===== config.mk =====
export PLATFORM = asap7
export DESIGN_NAME = relop_serial_cmp
export DESIGN_NICKNAME = d
export VERILOG_FILES = /design/src/rtl/relop_pkg.sv /design/src/rtl/relop_serial_cmp.sv
export SDC_FILE = /design/constraint.sdc
export NUM_CORES = 1
export LEC_CHECK = 0
export BUFFER_PORTS_ARGS = -buffer_cell BUFx2_ASAP7_75t_R
export CORE_ASPECT_RATIO = 0.6
export CORE_MARGIN = 0.5
export CORE_UTILIZATION = 35
export CORNER = BC
export DETAILED_ROUTE_END_ITERATION = 8
export PLACE_DENSITY = 0.66
export SYNTH_ARGS = -nofsm -noshare
export SYNTH_HDL_FRONTEND = slang
export SYNTH_SLANG_ARGS = --single-unit

===== constraint.sdc =====
# times in ps, capacitances in fF
create_clock -name clk -period 191 [get_ports clk]
set_input_delay 28.65 -clock clk [delete_from_list [all_inputs] [get_ports clk]]
set_output_delay 28.65 -clock clk [all_outputs]
set_load 1 [all_outputs]

===== src/rtl/relop_pkg.sv =====
// Shared types and helpers for the bit-serial relational comparator.
//   op_e    : relation select encoding carried on the 'op' port.
//   state_e : controller states (IDLE accepts, SCAN walks bits, DONE holds result).
//   relop_c : maps the operator and the lt/gt/eq outcome to the 1-bit result.
package relop_pkg;

  typedef enum logic [1:0] {
    OP_LT = 2'b00,
    OP_GT = 2'b01,
    OP_LE = 2'b10,
    OP_GE = 2'b11
  } op_e;

  typedef enum logic [1:0] {
    IDLE = 2'b00,
    SCAN = 2'b01,
    DONE = 2'b10
  } state_e;

  // Pure mapping from (op, outcome flags) to the relation result.
  function automatic logic relop_c(op_e op, logic lt, logic gt, logic eq);
    logic res;
    case (op)
      OP_LT:   res = lt;
      OP_GT:   res = gt;
      OP_LE:   res = lt | eq;
      OP_GE:   res = gt | eq;
      default: res = 1'b0;
    endcase
    return res;
  endfunction

endpackage


===== src/rtl/relop_serial_cmp.sv =====
// Bit-serial, MSB-first unsigned magnitude comparator with early termination.
// Ports:
//   clk, rst                 : clock and asynchronous active-high reset
//   in_valid/in_ready, a,b,op: operand handshake; captured only in IDLE
//   out_valid/out_ready      : result handshake; result held while stalled
//   c                        : result of (a op b)
//   lt, gt, eq               : magnitude outcome flags (one-hot when out_valid)
//   busy                     : high while scanning or holding a result
module relop_serial_cmp
  import relop_pkg::*;
#(
  parameter int WIDTH = 3
) (
  input  logic             clk,
  input  logic             rst,
  input  logic             in_valid,
  output logic             in_ready,
  input  logic [WIDTH-1:0] a,
  input  logic [WIDTH-1:0] b,
  input  logic [1:0]       op,
  output logic             out_valid,
  input  logic             out_ready,
  output logic             c,
  output logic             lt,
  output logic             gt,
  output logic             eq,
  output logic             busy
);

  // A 1-bit operand still needs a 1-bit index register.
  localparam int IDX_W = (WIDTH > 1) ? $clog2(WIDTH) : 1;
  localparam logic [IDX_W-1:0] IDX_MSB = IDX_W'(WIDTH - 1);
  localparam logic [IDX_W-1:0] IDX_ZERO = '0;
  localparam logic [IDX_W-1:0] IDX_ONE = IDX_W'(1);

  state_e           state;
  logic [WIDTH-1:0] a_q;
  logic [WIDTH-1:0] b_q;
  op_e              op_q;
  logic [IDX_W-1:0] idx;

  logic bit_a;
  logic bit_b;

  assign bit_a    = a_q[idx];
  assign bit_b    = b_q[idx];
  assign in_ready = (state == IDLE);
  assign busy     = (state == SCAN) || (state == DONE);

  // Controller, operand capture, bit scan and registered result flags.
  always_ff @(posedge clk or posedge rst) begin
    if (rst) begin
      state     <= IDLE;
      a_q       <= '0;
      b_q       <= '0;
      op_q      <= OP_LT;
      idx       <= '0;
      out_valid <= 1'b0;
      c         <= 1'b0;
      lt        <= 1'b0;
      gt        <= 1'b0;
      eq        <= 1'b0;
    end else begin
      case (state)
        IDLE: begin
          if (in_valid) begin
            a_q   <= a;
            b_q   <= b;
            op_q  <= op_e'(op);
            idx   <= IDX_MSB;
            state <= SCAN;
          end
        end
        SCAN: begin
          // First differing bit from the MSB decides; equal down to bit 0 means a == b.
          if (bit_a && !bit_b) begin
            gt        <= 1'b1;
            c         <= relop_c(op_q, 1'b0, 1'b1, 1'b0);
            out_valid <= 1'b1;
            state     <= DONE;
          end else if (!bit_a && bit_b) begin
            lt        <= 1'b1;
            c         <= relop_c(op_q, 1'b1, 1'b0, 1'b0);
            out_valid <= 1'b1;
            state     <= DONE;
          end else if (idx == IDX_ZERO) begin
            eq        <= 1'b1;
            c         <= relop_c(op_q, 1'b0, 1'b0, 1'b1);
            out_valid <= 1'b1;
            state     <= DONE;
          end else begin
            idx <= idx - IDX_ONE;
          end
        end
        DONE: begin
          if (out_ready) begin
            out_valid <= 1'b0;
            c         <= 1'b0;
            lt        <= 1'b0;
            gt        <= 1'b0;
            eq        <= 1'b0;
            state     <= IDLE;
          end
        end
        default: begin
          out_valid <= 1'b0;
          c         <= 1'b0;
          lt        <= 1'b0;
          gt        <= 1'b0;
          eq        <= 1'b0;
          state     <= IDLE;
        end
      endcase
    end
  end

endmodule


==> key figures, run 1 <==
Run status
  – Outcome: complete, but fails checks
  – Failing checks: negative setup slack

Critical path
  – CP Buf/Inv Count: 1
  – Critical Path Source Type: flip-flop
  – Slowest CP cell: DFFASRHQNx1
  – CP Cell Sequence: INVx2, AO211x2, AO221x1, AND3x4, AND4x1, AO21x2
  – Crit-path max FO: 6
  – CP peak stage delay: 55 ps
  – CP top delay family: compound AO/OA/AOI/OAI gates
  – Setup crit end kind: flip-flop
  – CP Data Arrival Time: 214 ps
  – WS Path Type: flip-flop to flip-flop
  – WP data required: 212 ps

Die
  – Number of placement rows: 18
  – Die height: 5.91 µm
  – Starting density of the core: 35.7%
  – Ports: 19
  – Core ar.: 39.4 µm²
  – DIE AREA: 54.3 µm²
  – Die Width: 9.18 µm

Timing
  – Slew Limit Fails: 0
  – Fmax: 5180 MHz
  – Tmin final: 193 ps
  – Setup WS post-layout: -2.01 ps
  – Period utilization: 101%
  – Clock Skews: 2.78 ps
  – Tightest Pin Transition: 105 ps
  – Final Setup Violations: 1
  – RSZ-0062 raised after global routing: true
  – Final Hold Violating Endpoints: 0
  – Relative max-transition margin: 67.3%

Drt
  – M3 wire len: 102 µm
  – M4 WL post-DR: 21 µm
  – Vias post-DR: 974
  – Wl on M2: 105 µm
  – Final ANT Viol Nets: 0
  – Final WL: 233 µm
  – Via-to-Cell Ratio: 5.47
  – Iteration count of the initial detailed-routing pass: 3
  – Routed length per placed instance: 1.31 µm
  – Post-route DRC: 0
  – DR iter-0 viols: 9

Final layout
  – Nets: 155
  – Area of the multi-input gates: 6.59 µm²
  – Area grow syn2layout: 30.4%
  – Commonest non-fill, non-tap cell in the layout: BUFx2
  – Sequential cell area: 6.44 µm²
  – Layout cell share with drive strength beyond 1: 40.8%
  – Finished Core Util: 46.6%
  – Layout filler cell count: 208
  – Most frequent cells in the layout: BUFx2, DFFASRHQNx1, TIEHIx1, INVx1, BUFx3
  – ANT cells: 0

Logic synthesis
  – Cell accounting for the most synthesized area: DFFASRHQNx1
  – Post-synthesis sequential area ratio: 45.9%
  – Synth unique cells: 25
  – Synth area leaders: DFFASRHQNx1, OA21x2, AO211x2, AOI21x1, INVx1
  – Top-area cell type share of the netlist area: 45.9%
  – Gate Count Post-Synth: 96
  – Synthesized cell area: 14.1 µm²
  – YS warnings: 1
  – Syn_area_per_cell: 0.146 µm²
  – Synth Register Bits: 17

Pwr
  – Peak supply drop: 0.00879 V
  – Clk pwr share: 11.1%
  – Internal power: 0.000560 W
  – Static leakage: 8.57 nW
  – Combinational share of power: 58.6%
  – Switching power: 0.000342 W
  – Flop pwr share: 30.3%
  – Switching Fraction: 37.9%
  – Power Density: 49200 nW/µm²

Clock tree
  – CTS Hold Bufs: 0
  – Sink Count: 17
  – Clock Latency Late Sink: 33 ps
  – Max Root-Sink Buffers: 2
  – Worst-path clk slew: 23 ps
  – CTS root buffer: BUFx2
  – Post-CTS setup repair buffer count: 0
  – H-tree Lvls: 1
  – Clock buffer count from CTS: 3
  – CTS tree: done

Global routing
  – M4 Usage GRT: 3.04%
  – Number of global-route vias before repair: 921
  – Grt total ovfl: 0
  – First-pass GRT wire length: 401 µm
  – M2 Use GR: 14.3%
  – Tot GR Track Use: 5.90%
  – Gr busiest metal: M2
  – GR Layer Usage M3: 10.4%
  – Pin count of the biggest net entering global routing: 18

Place
  – Pre-CTS setup slack: -2.25 ps
  – I/O Buffers: 18
  – Dpl hpwl: 195 µm
  – Gpl congestion: 0.505

Min path
  – Type of the worst min-delay path: input port to flip-flop

Job
  – Max-cap violations: 0
metrics by stage:
stage / hold slack, ps / total power (W) / instances / setup TNS (ps) / cell area [µm²]
after floorplan: 30.1 / 0.000674 / 112 / -5.10 / 14.8
after global placement: 39.6 / 0.000793 / 174 / 0 / 17.8
after detailed placement: 40.7 / 0.000800 / 174 / -4.21 / 17.8
after CTS: 4.03 / 0.000908 / 178 / -4.92 / 18.3
after global routing: 4.07 / 0.000936 / 178 / -27.1 / 18.3
final: 4.85 / 0.000902 / 178 / -2.01 / 18.3
power groups by stage:
stage                     Combinational [W]  Sequential [W]  Clock [W]
after global routing               0.000553        0.000278   0.000105
after global placement             0.000515        0.000278          0
after floorplan                    0.000404        0.000270          0
after detailed placement           0.000522        0.000278          0
final                              0.000528        0.000273   0.000100
after CTS                          0.000531        0.000274   0.000103
per-layer routing:
| metal | part of all wire (%) | up-vias |
|---|---|---|
| M1 | - | 396 |
| M2 | 45 | 526 |
| M3 | 44 | 41 |
| M4 | 9.0 | 11 |
| M5 | 1.3 | 0 |
| M6 | 0 | 0 |
| M7 | 0 | - |
registers in the layout, summed over array words and instances, names as in the netlist, 2 cells and up:
signal / count
a_q: 3
b_q: 3
idx: 2
op_q: 2
state: 2
worst reg2reg max path, delay by kind of cell, from the launching register on:
family                 cells  stage delay [ps]
buffers and inverters      1               19
DFF                        1               55
and+or+nand+nor            2               47
AOI/OAI and AO/OA          3               60
cells in the mapped netlist, drive strengths merged:
library cell  number
AOI211             2
AND4               1
AND2               6
AO21               6
AO221              1
AO211              3
NOR2               3
AND3               2
AO22               1
TIEHI              1
OA21               9
AO32               3
NAND2              8
XOR2               1
INV               17
OAI21              2
BUF                3
DFFASRHQN         17
AOI21              6
OR3                4
path summary, 6_finish.rpt:
kind	from	to	slack, ps	cells after the start
min in group asynchronous	rst	op_q[0]	17	2
max	idx[1]	idx[0]	-2	6
max reg2reg	idx[1]	idx[0]	-2	6
min reg2reg	eq	eq	40	1
max in group asynchronous	rst	a_q[2]	156	2
min	b[2]	b_q[2]	5	3
repair_timing:
action / CTS / global route
pin swaps: 8 / 1
endpoints found under the setup margin: 5 / 5
resized for setup: 1 / 0
area by class of cell:
cell class	instances	area share [%]
repair buffers	29	12.4
clock buffers	4	2.47
multi-input cells	58	36.0
inverters	17	4.22
well taps	36	5.73
flip-flops and latches	17	35.2
tie cells	17	4.06
logic make-up (layout without fill, tap and decap cells):
family                 after synthesis  in the layout  share of synthesized area (%)
AO/OA/AOI/OAI                       33             33                           28.9
AND/OR/NAND/NOR                     24             24                           16.3
buffers and inverters               20             50                           7.47
flip-flops                          17             17                           45.9
other                                1             17                          0.311
XOR/XNOR                             1              1                           1.14
No activity file was read; power rests on OpenSTA's default activity.
==> inputs of run 2 (changes only) <==
--- a/config.mk
+++ b/config.mk
@@ -12,6 +12,7 @@
 export CORNER = BC
 export DETAILED_ROUTE_END_ITERATION = 8
 export PLACE_DENSITY = 0.66
+export REMOVE_ABC_BUFFERS = 1
 export SYNTH_ARGS = -nofsm -noshare
 export SYNTH_HDL_FRONTEND = slang
 export SYNTH_SLANG_ARGS = --single-unit
==> run 2 against run 1 <==
  * Worst setup slack worse by 1.1 ps
  * Core utilization down 0.33 points
  * Final area down 0.72%
  * Final cell count up 0.56%
  * The run still ends with negative setup slack unresolved
  * Critical endpoint unchanged
  * Die area unchanged
  * Register-to-register slack about the same
  * Global-route usage up 0.16 points
  * Combinational power up 0.8%
  * Wire length up 6.9%
  * Highest routed layer unchanged
  * Count of clock-buffer cells in the layout unchanged
  * Fmax down 0.57%
  * Total power down 2.9%
==> key figures, run 2 (synthesis results as in run 1) <==
Run status
  – Outcome: complete, but fails checks
  – Failing checks: negative setup slack

Final layout
  – Top Registers: a_q x3, b_q x3
  – Layout cell share with drive strength beyond 1: 40.6% (-0.29 points)
  – Commonest non-fill, non-tap cell in the layout: BUFx2
  – Area grow syn2layout: 29.5%
  – Layout filler cell count: 219 (+5.3%)
  – Most frequent cells in the layout: BUFx2, DFFASRHQNx1, TIEHIx1, INVx1, BUFx3
  – Post-route cell area: 18.2 µm² (-0.72%)
  – ANT cells: 0 (unchanged)
  – Non-Filler Instances: 179 (+0.56%)
  – Nets: 156 (+0.65%)

Die
  – DIE AREA: 54.3 µm² (unchanged)
  – Starting density of the core: 35.7% (unchanged)
  – Die Width: 9.18 µm (unchanged)
  – Core ar.: 39.4 µm² (unchanged)
  – Ports: 19 (unchanged)
  – Die height: 5.91 µm (unchanged)
  – Number of placement rows: 18 (unchanged)

Critical path
  – CP Data Arrival Time: 215 ps (about the same)
  – Worst r2r path cells: 7 (+1)
  – WS Path Type: flip-flop to flip-flop
  – Critical Path Source Type: flip-flop
  – WP data required: 212 ps (about the same)
  – Crit-path max FO: 6 (unchanged)
  – Setup crit end kind: flip-flop

Job
  – Max-cap violations: 0 (unchanged)

Min path
  – Hold Crit Depth: 3 (unchanged)
  – Type of the worst min-delay path: input port to flip-flop

Drt
  – Final ANT Viol Nets: 0 (unchanged)
  – Vias post-DR: 1032 (+6.0%)
  – M4 WL post-DR: 20 µm (-4.8%)
  – M3 wire len: 117 µm (+15%)
  – Routed length per placed instance: 1.39 µm (+6.3%)
  – Via-to-Cell Ratio: 5.77 (+5.4%)
  – Wl on M2: 105 µm (unchanged)
  – Post-route DRC: 0 (unchanged)
  – Iteration count of the initial detailed-routing pass: 2 (-1)
  – Highest metal used: M5
  – DR iter-0 viols: 17 (+8)
  – Final WL: 249 µm (+6.9%)

Pwr
  – Static leakage: 8.45 nW (-1.4%)
  – Switching Fraction: 38.8% (+0.95 points)
  – Combinational share of power: 60.7% (+2.1 points)
  – Power Density: 48200 nW/µm² (-2.2%)
  – Flop pwr share: 31.2% (+0.9 points)
  – Clk pwr share: 8.1% (-3.0 points)
  – Switching power: 0.000340 W (-0.43%)
  – Internal power: 0.000536 W (-4.3%)
  – Peak supply drop: 0.00840 V (-4.4%)
  – Total Power: 0.000876 W (-2.9%)

Clock tree
  – CTS tree: done
  – Sink Count: 17 (unchanged)
  – Max Root-Sink Buffers: 2 (unchanged)
  – CTS root buffer: BUFx2
  – Worst-path clk slew: 22 ps (about the same)
  – Clock Latency Late Sink: 33 ps (about the same)
  – Clock buffer count from CTS: 3 (unchanged)
  – CTS Hold Bufs: 0 (unchanged)
  – H-tree Lvls: 1 (unchanged)

Place
  – Pre-CTS setup slack: -2.79 ps (-0.545 ps)
  – Placed Instances: 173 (-0.57%)
  – Placed Area: 17.7 µm² (-0.65%)
  – Dpl hpwl: 201 µm (+3.1%)
  – I/O Buffers: 18 (unchanged)
  – Gpl congestion: 0.527 (+4.3%)

Global routing
  – Number of global-route vias before repair: 952 (+3.4%)
  – Tot GR Track Use: 6.06% (+0.16 points)
  – Pin count of the biggest net entering global routing: 18 (unchanged)
  – Grt total ovfl: 0 (unchanged)
  – First-pass GRT wire length: 409 µm (+2.0%)

Timing
  – Period utilization: 102% (+0.58 points)
  – Relative max-transition margin: 66.3% (-1.0 points)
  – Final Setup Violations: 2 (+1)
  – RSZ-0062 raised after global routing: true
  – WHS: 5.32 ps (+0.466 ps)
  – Final Hold Violating Endpoints: 0 (unchanged)
  – Slew Limit Fails: 0 (unchanged)
  – Setup WS post-layout: -3.12 ps (-1.11 ps)
  – Clock Skews: 2.40 ps (-0.383 ps)
  – Tmin final: 194 ps (+1.11 ps)
  – Fmax: 5150 MHz (-0.57%)
  – Tightest Pin Transition: 108 ps (+3.33 ps)
-- run 2: cell types whose count changed in the layout (fill, tap and decap cells not counted), sizes merged --
cell  before  now
BUF       33   34
-- run 2: power groups by stage --
stage / sequential, W / combinational, W / clock (W)
floorplan: 0.000282 / 0.000376 / 0
global placement: 0.000276 / 0.000511 / 0
finish: 0.000273 / 0.000532 / 0.0000707
detailed placement: 0.000277 / 0.000517 / 0
global route: 0.000278 / 0.000555 / 0.0000764
CTS: 0.000274 / 0.000527 / 0.0000723
-- run 2: worst paths after layout --
kind | start | slack (ps) | end
worst max-delay path | idx[1] | -3 | idx[0]
worst min-delay path | b[2] | 5 | b_q[2]
worst max register to register | idx[1] | -3 | idx[0]
worst min register to register | eq | 40 | eq
max in group asynchronous | rst | 155 | eq
min in group asynchronous | rst | 17 | op_q[0]
-- run 2: routing by layer --
metal | up-vias | global-route usage [%]
M1 | 398 | -
M3 | 49 | 11.3
M2 | 571 | 14.4
M4 | 14 | 2.52
M7 | - | 0
M6 | 0 | 0
M5 | 0 | 1.58
-- run 2: worst max-delay path: stages (launching register included) --
cell         delay, ps
DFFASRHQNx1         55
INVx2               16
OR3x1               26
AO221x1             26
AND3x4              20
BUFx3               13
AOI21x1             10
AO21x2              15
-- run 2: what timing repair did --
item                       in CTS  in global routing
hold endpoints to repair        0                  0
pin swaps                       5                  0
setup endpoints to repair       2                  4
gates resized for setup         1                  1
setup buffers                   1                  1
-- run 2: metrics by stage --
stage          utilization, %  TNS, ps
6_report                 46.2    -3.98
5_1_grt                  46.2    -21.3
4_1_cts                  46.0    -2.22
3_5_place_dp             45.0    -4.00
3_3_place_gp             45.0        0
2_1_floorplan               -    -29.1
-- run 2: cell type report --
| type | count | area (µm²) | area share (%) |
|---|---|---|---|
| inverters | 17 | 0.773 | 4.25 |
| flip-flops and latches | 17 | 6.44 | 35.4 |
| repair buffers | 30 | 2.36 | 13.0 |
| well taps | 36 | 1.05 | 5.77 |
| clock buffers | 4 | 0.292 | 1.60 |
| tie cells | 17 | 0.744 | 4.09 |
| multi-input cells | 58 | 6.53 | 35.9 |
==> inputs of run 3 (changes only) <==
--- a/config.mk
+++ b/config.mk
@@ -6,12 +6,15 @@
 export NUM_CORES = 1
 export LEC_CHECK = 0
 export BUFFER_PORTS_ARGS = -buffer_cell BUFx2_ASAP7_75t_R
+export CELL_PAD_IN_SITES_DETAIL_PLACEMENT = 0
+export CELL_PAD_IN_SITES_GLOBAL_PLACEMENT = 2
 export CORE_ASPECT_RATIO = 0.6
 export CORE_MARGIN = 0.5
-export CORE_UTILIZATION = 35
+export CORE_UTILIZATION = 33
 export CORNER = BC
 export DETAILED_ROUTE_END_ITERATION = 8
-export PLACE_DENSITY = 0.66
+export PLACE_DENSITY = 0.83
+export RECOVER_POWER = 100
 export REMOVE_ABC_BUFFERS = 1
 export SYNTH_ARGS = -nofsm -noshare
 export SYNTH_HDL_FRONTEND = slang
==> run 3 against run 2 <==
  * The flow still finishes with violations (negative setup slack)
  * Combinational power fell by 3%
  * Sequential share of layout area fell by 0.085 points
  * Final cell count is 0.56% higher
  * Worst setup slack got worse by 0.53 ps
==> key figures, run 3 (synthesis results as in run 1) <==
Critical path
  – CP peak stage delay: 57 ps (+3 ps)
  – Crit-path max FO: 6 (unchanged)
  – WP data required: 215 ps (+3 ps)
  – Setup crit end kind: flip-flop
  – Slowest CP cell: DFFASRHQNx1
  – Critical Path Source Type: flip-flop
  – WS Path Type: flip-flop to flip-flop
  – CP Data Arrival Time: 218 ps (+3 ps)
  – CP Cell Sequence: INVx2, AO211x2, AO221x1, AND3x4, AND4x1, AO21x2

Die
  – Core ar.: 40.7 µm² (+3.3%)
  – Ports: 19 (unchanged)
  – Number of placement rows: 18 (unchanged)
  – Die height: 6.06 µm (+2.5%)
  – Die Width: 9.43 µm (+2.7%)
  – Starting density of the core: 34.6% (-1.2 points)
  – DIE AREA: 57.1 µm² (+5.2%)

Timing
  – Period utilization: 102% (+0.28 points)
  – Final Setup Violations: 3 (+1)
  – Tightest Pin Transition: 104 ps (-3.45 ps)
  – Clock Skews: 2.58 ps (+0.185 ps)
  – Relative max-transition margin: 67.4% (+1.1 points)
  – Tmin final: 195 ps (+0.533 ps)
  – Fmax: 5140 MHz (-0.27%)
  – RSZ-0062 raised after global routing: true
  – Setup WS post-layout: -3.65 ps (-0.533 ps)
  – Setup TNS: -6.30 ps (-2.33 ps)
  – Final Hold Violating Endpoints: 0 (unchanged)
  – Slew Limit Fails: 0 (unchanged)

Final layout
  – Commonest non-fill, non-tap cell in the layout: BUFx2
  – Layout cell share with drive strength beyond 1: 39.6% (-0.98 points)
  – Layout filler cell count: 235 (+7.3%)
  – Area grow syn2layout: 29.8%
  – Top Registers: a_q x3, b_q x3
  – Nets: 157 (+0.64%)
  – Non-Filler Instances: 180 (+0.56%)
  – ANT cells: 0 (unchanged)
  – Most frequent cells in the layout: BUFx2, DFFASRHQNx1, TIEHIx1, INVx1, BUFx3

Pwr
  – Clk pwr share: 8.3% (+0.2 points)
  – Static leakage: 8.43 nW (-0.23%)
  – Flop pwr share: 31.7% (+0.5 points)
  – Internal power: 0.000525 W (-2.1%)
  – Total Power: 0.000862 W (-1.6%)
  – Peak supply drop: 0.00774 V (-7.9%)
  – Switching power: 0.000337 W (-0.91%)
  – Combinational share of power: 60.0% (-0.7 points)
  – Power Density: 47300 nW/µm² (-1.9%)
  – Switching Fraction: 39.1% (+0.28 points)

Global routing
  – First-pass GRT wire length: 406 µm (-0.73%)
  – Number of global-route vias before repair: 935 (-1.8%)
  – Pin count of the biggest net entering global routing: 18 (unchanged)
  – Tot GR Track Use: 5.88% (-0.18 points)
  – Grt total ovfl: 0 (unchanged)

Clock tree
  – CTS root buffer: BUFx2
  – Clock Latency Late Sink: 34 ps (about the same)
  – H-tree Lvls: 1 (unchanged)
  – CTS resizes: 0 (-1)
  – Max Root-Sink Buffers: 2 (unchanged)
  – Worst-path clk slew: 24 ps (+3 ps)
  – Clock buffer count from CTS: 3 (unchanged)
  – Sink Count: 17 (unchanged)
  – CTS tree: done

Drt
  – Wl on M2: 117 µm (+11%)
  – M3 wire len: 102 µm (-13%)
  – Final ANT Viol Nets: 0 (unchanged)
  – Final WL: 241 µm (-3.2%)
  – M4 WL post-DR: 14 µm (-30%)
  – Iteration count of the initial detailed-routing pass: 2 (unchanged)
  – Vias post-DR: 982 (-4.8%)
  – DR iter-0 viols: 1 (-16)
  – Post-route DRC: 0 (unchanged)
  – Routed length per placed instance: 1.34 µm (-3.8%)
  – Via-to-Cell Ratio: 5.46 (-5.4%)

Place
  – Dpl hpwl: 204 µm (+1.6%)
  – Placed Instances: 174 (+0.58%)
  – Gpl congestion: 0.534 (+1.4%)
  – I/O Buffers: 18 (unchanged)

Run status
  – Failing checks: negative setup slack
  – Outcome: complete, but fails checks

Min path
  – Type of the worst min-delay path: input port to flip-flop

Job
  – Max-cap violations: 0 (unchanged)
## run 3: cell types whose count changed in the layout (fill, tap and decap cells not counted)
| cell | delta |
|---|---|
| AO22x1 | +1 |
| BUFx2 | +1 |
| AO22x2 | -1 |
| INVx1 | +1 |
| INVx4 | +1 |
| BUFx3 | -1 |
| INVx2 | -1 |
## run 3: power groups by stage
| stage | Sequential (W) | Clock, W | Combinational [W] |
|---|---|---|---|
| after floorplan | 0.000282 | 0 | 0.000376 |
| after global placement | 0.000278 | 0 | 0.000511 |
| after detailed placement | 0.000279 | 0 | 0.000516 |
| after CTS | 0.000274 | 0.0000748 | 0.000519 |
| after global routing | 0.000278 | 0.0000787 | 0.000545 |
| final | 0.000273 | 0.0000719 | 0.000517 |
## run 3: area by class of cell
| class | count | area [µm²] | share of cell area, % |
|---|---|---|---|
| clock inverters | 1 | 0.0875 | 0.480 |
| well taps | 36 | 1.05 | 5.76 |
| multi-input cells | 58 | 6.52 | 35.7 |
| flip-flops and latches | 17 | 6.44 | 35.3 |
| repair buffers | 31 | 2.42 | 13.3 |
| inverters | 17 | 0.758 | 4.16 |
| tie cells | 17 | 0.744 | 4.08 |
| clock buffers | 3 | 0.219 | 1.20 |
## run 3: layer usage
metal,GRT usage (%),vias to the layer above,share of wire (%)
M2,14.8,543,49
M6,0,0,0
M1,-,400,-
M4,2.54,8,5.8
M7,0,-,0
M3,9.96,31,42
M5,1.70,0,2.5
## run 3: path summary, 6_finish.rpt
check	startpoint	end	slack, ps	cells after the start
worst max-delay path	idx[1]	idx[0]	-4	6
worst min-delay path	b[2]	b_q[2]	4	3
worst max register to register	idx[1]	idx[0]	-4	6
worst min register to register	eq	eq	40	1
max in group asynchronous	rst	op_q[1]	157	2
min in group asynchronous	rst	state[1]	15	2
## run 3: critical path, delay by kind of cell, from the launching register on
kind	cells	cell delay (ps)
AO/OA/AOI/OAI	3	60
buffers and inverters	1	19
flip-flops	1	57
AND/OR/NAND/NOR	2	47
## run 3: per-stage QoR
stage	util (%)	cell area, µm²	hold slack [ps]	worst slack (ps)
finish	44.8	18.2	3.93	-3.65
global route	44.8	18.2	2.21	-8.04
CTS	44.7	18.2	2.77	-4.66
detailed placement	43.7	17.8	39.7	-6.14
global placement	43.7	17.8	39.1	-3.27
floorplan	-	14.5	30.1	-17.9
## run 3: timing repair
item / 4_1_cts / 5_1_grt
setup endpoints to repair: 4 / 6
cloned: 0 / 0
setup buffers: 1 / 1
endpoints found under the hold margin: 0 / 0
hold buffers: 0 / 0
pin swaps: 8 / 0
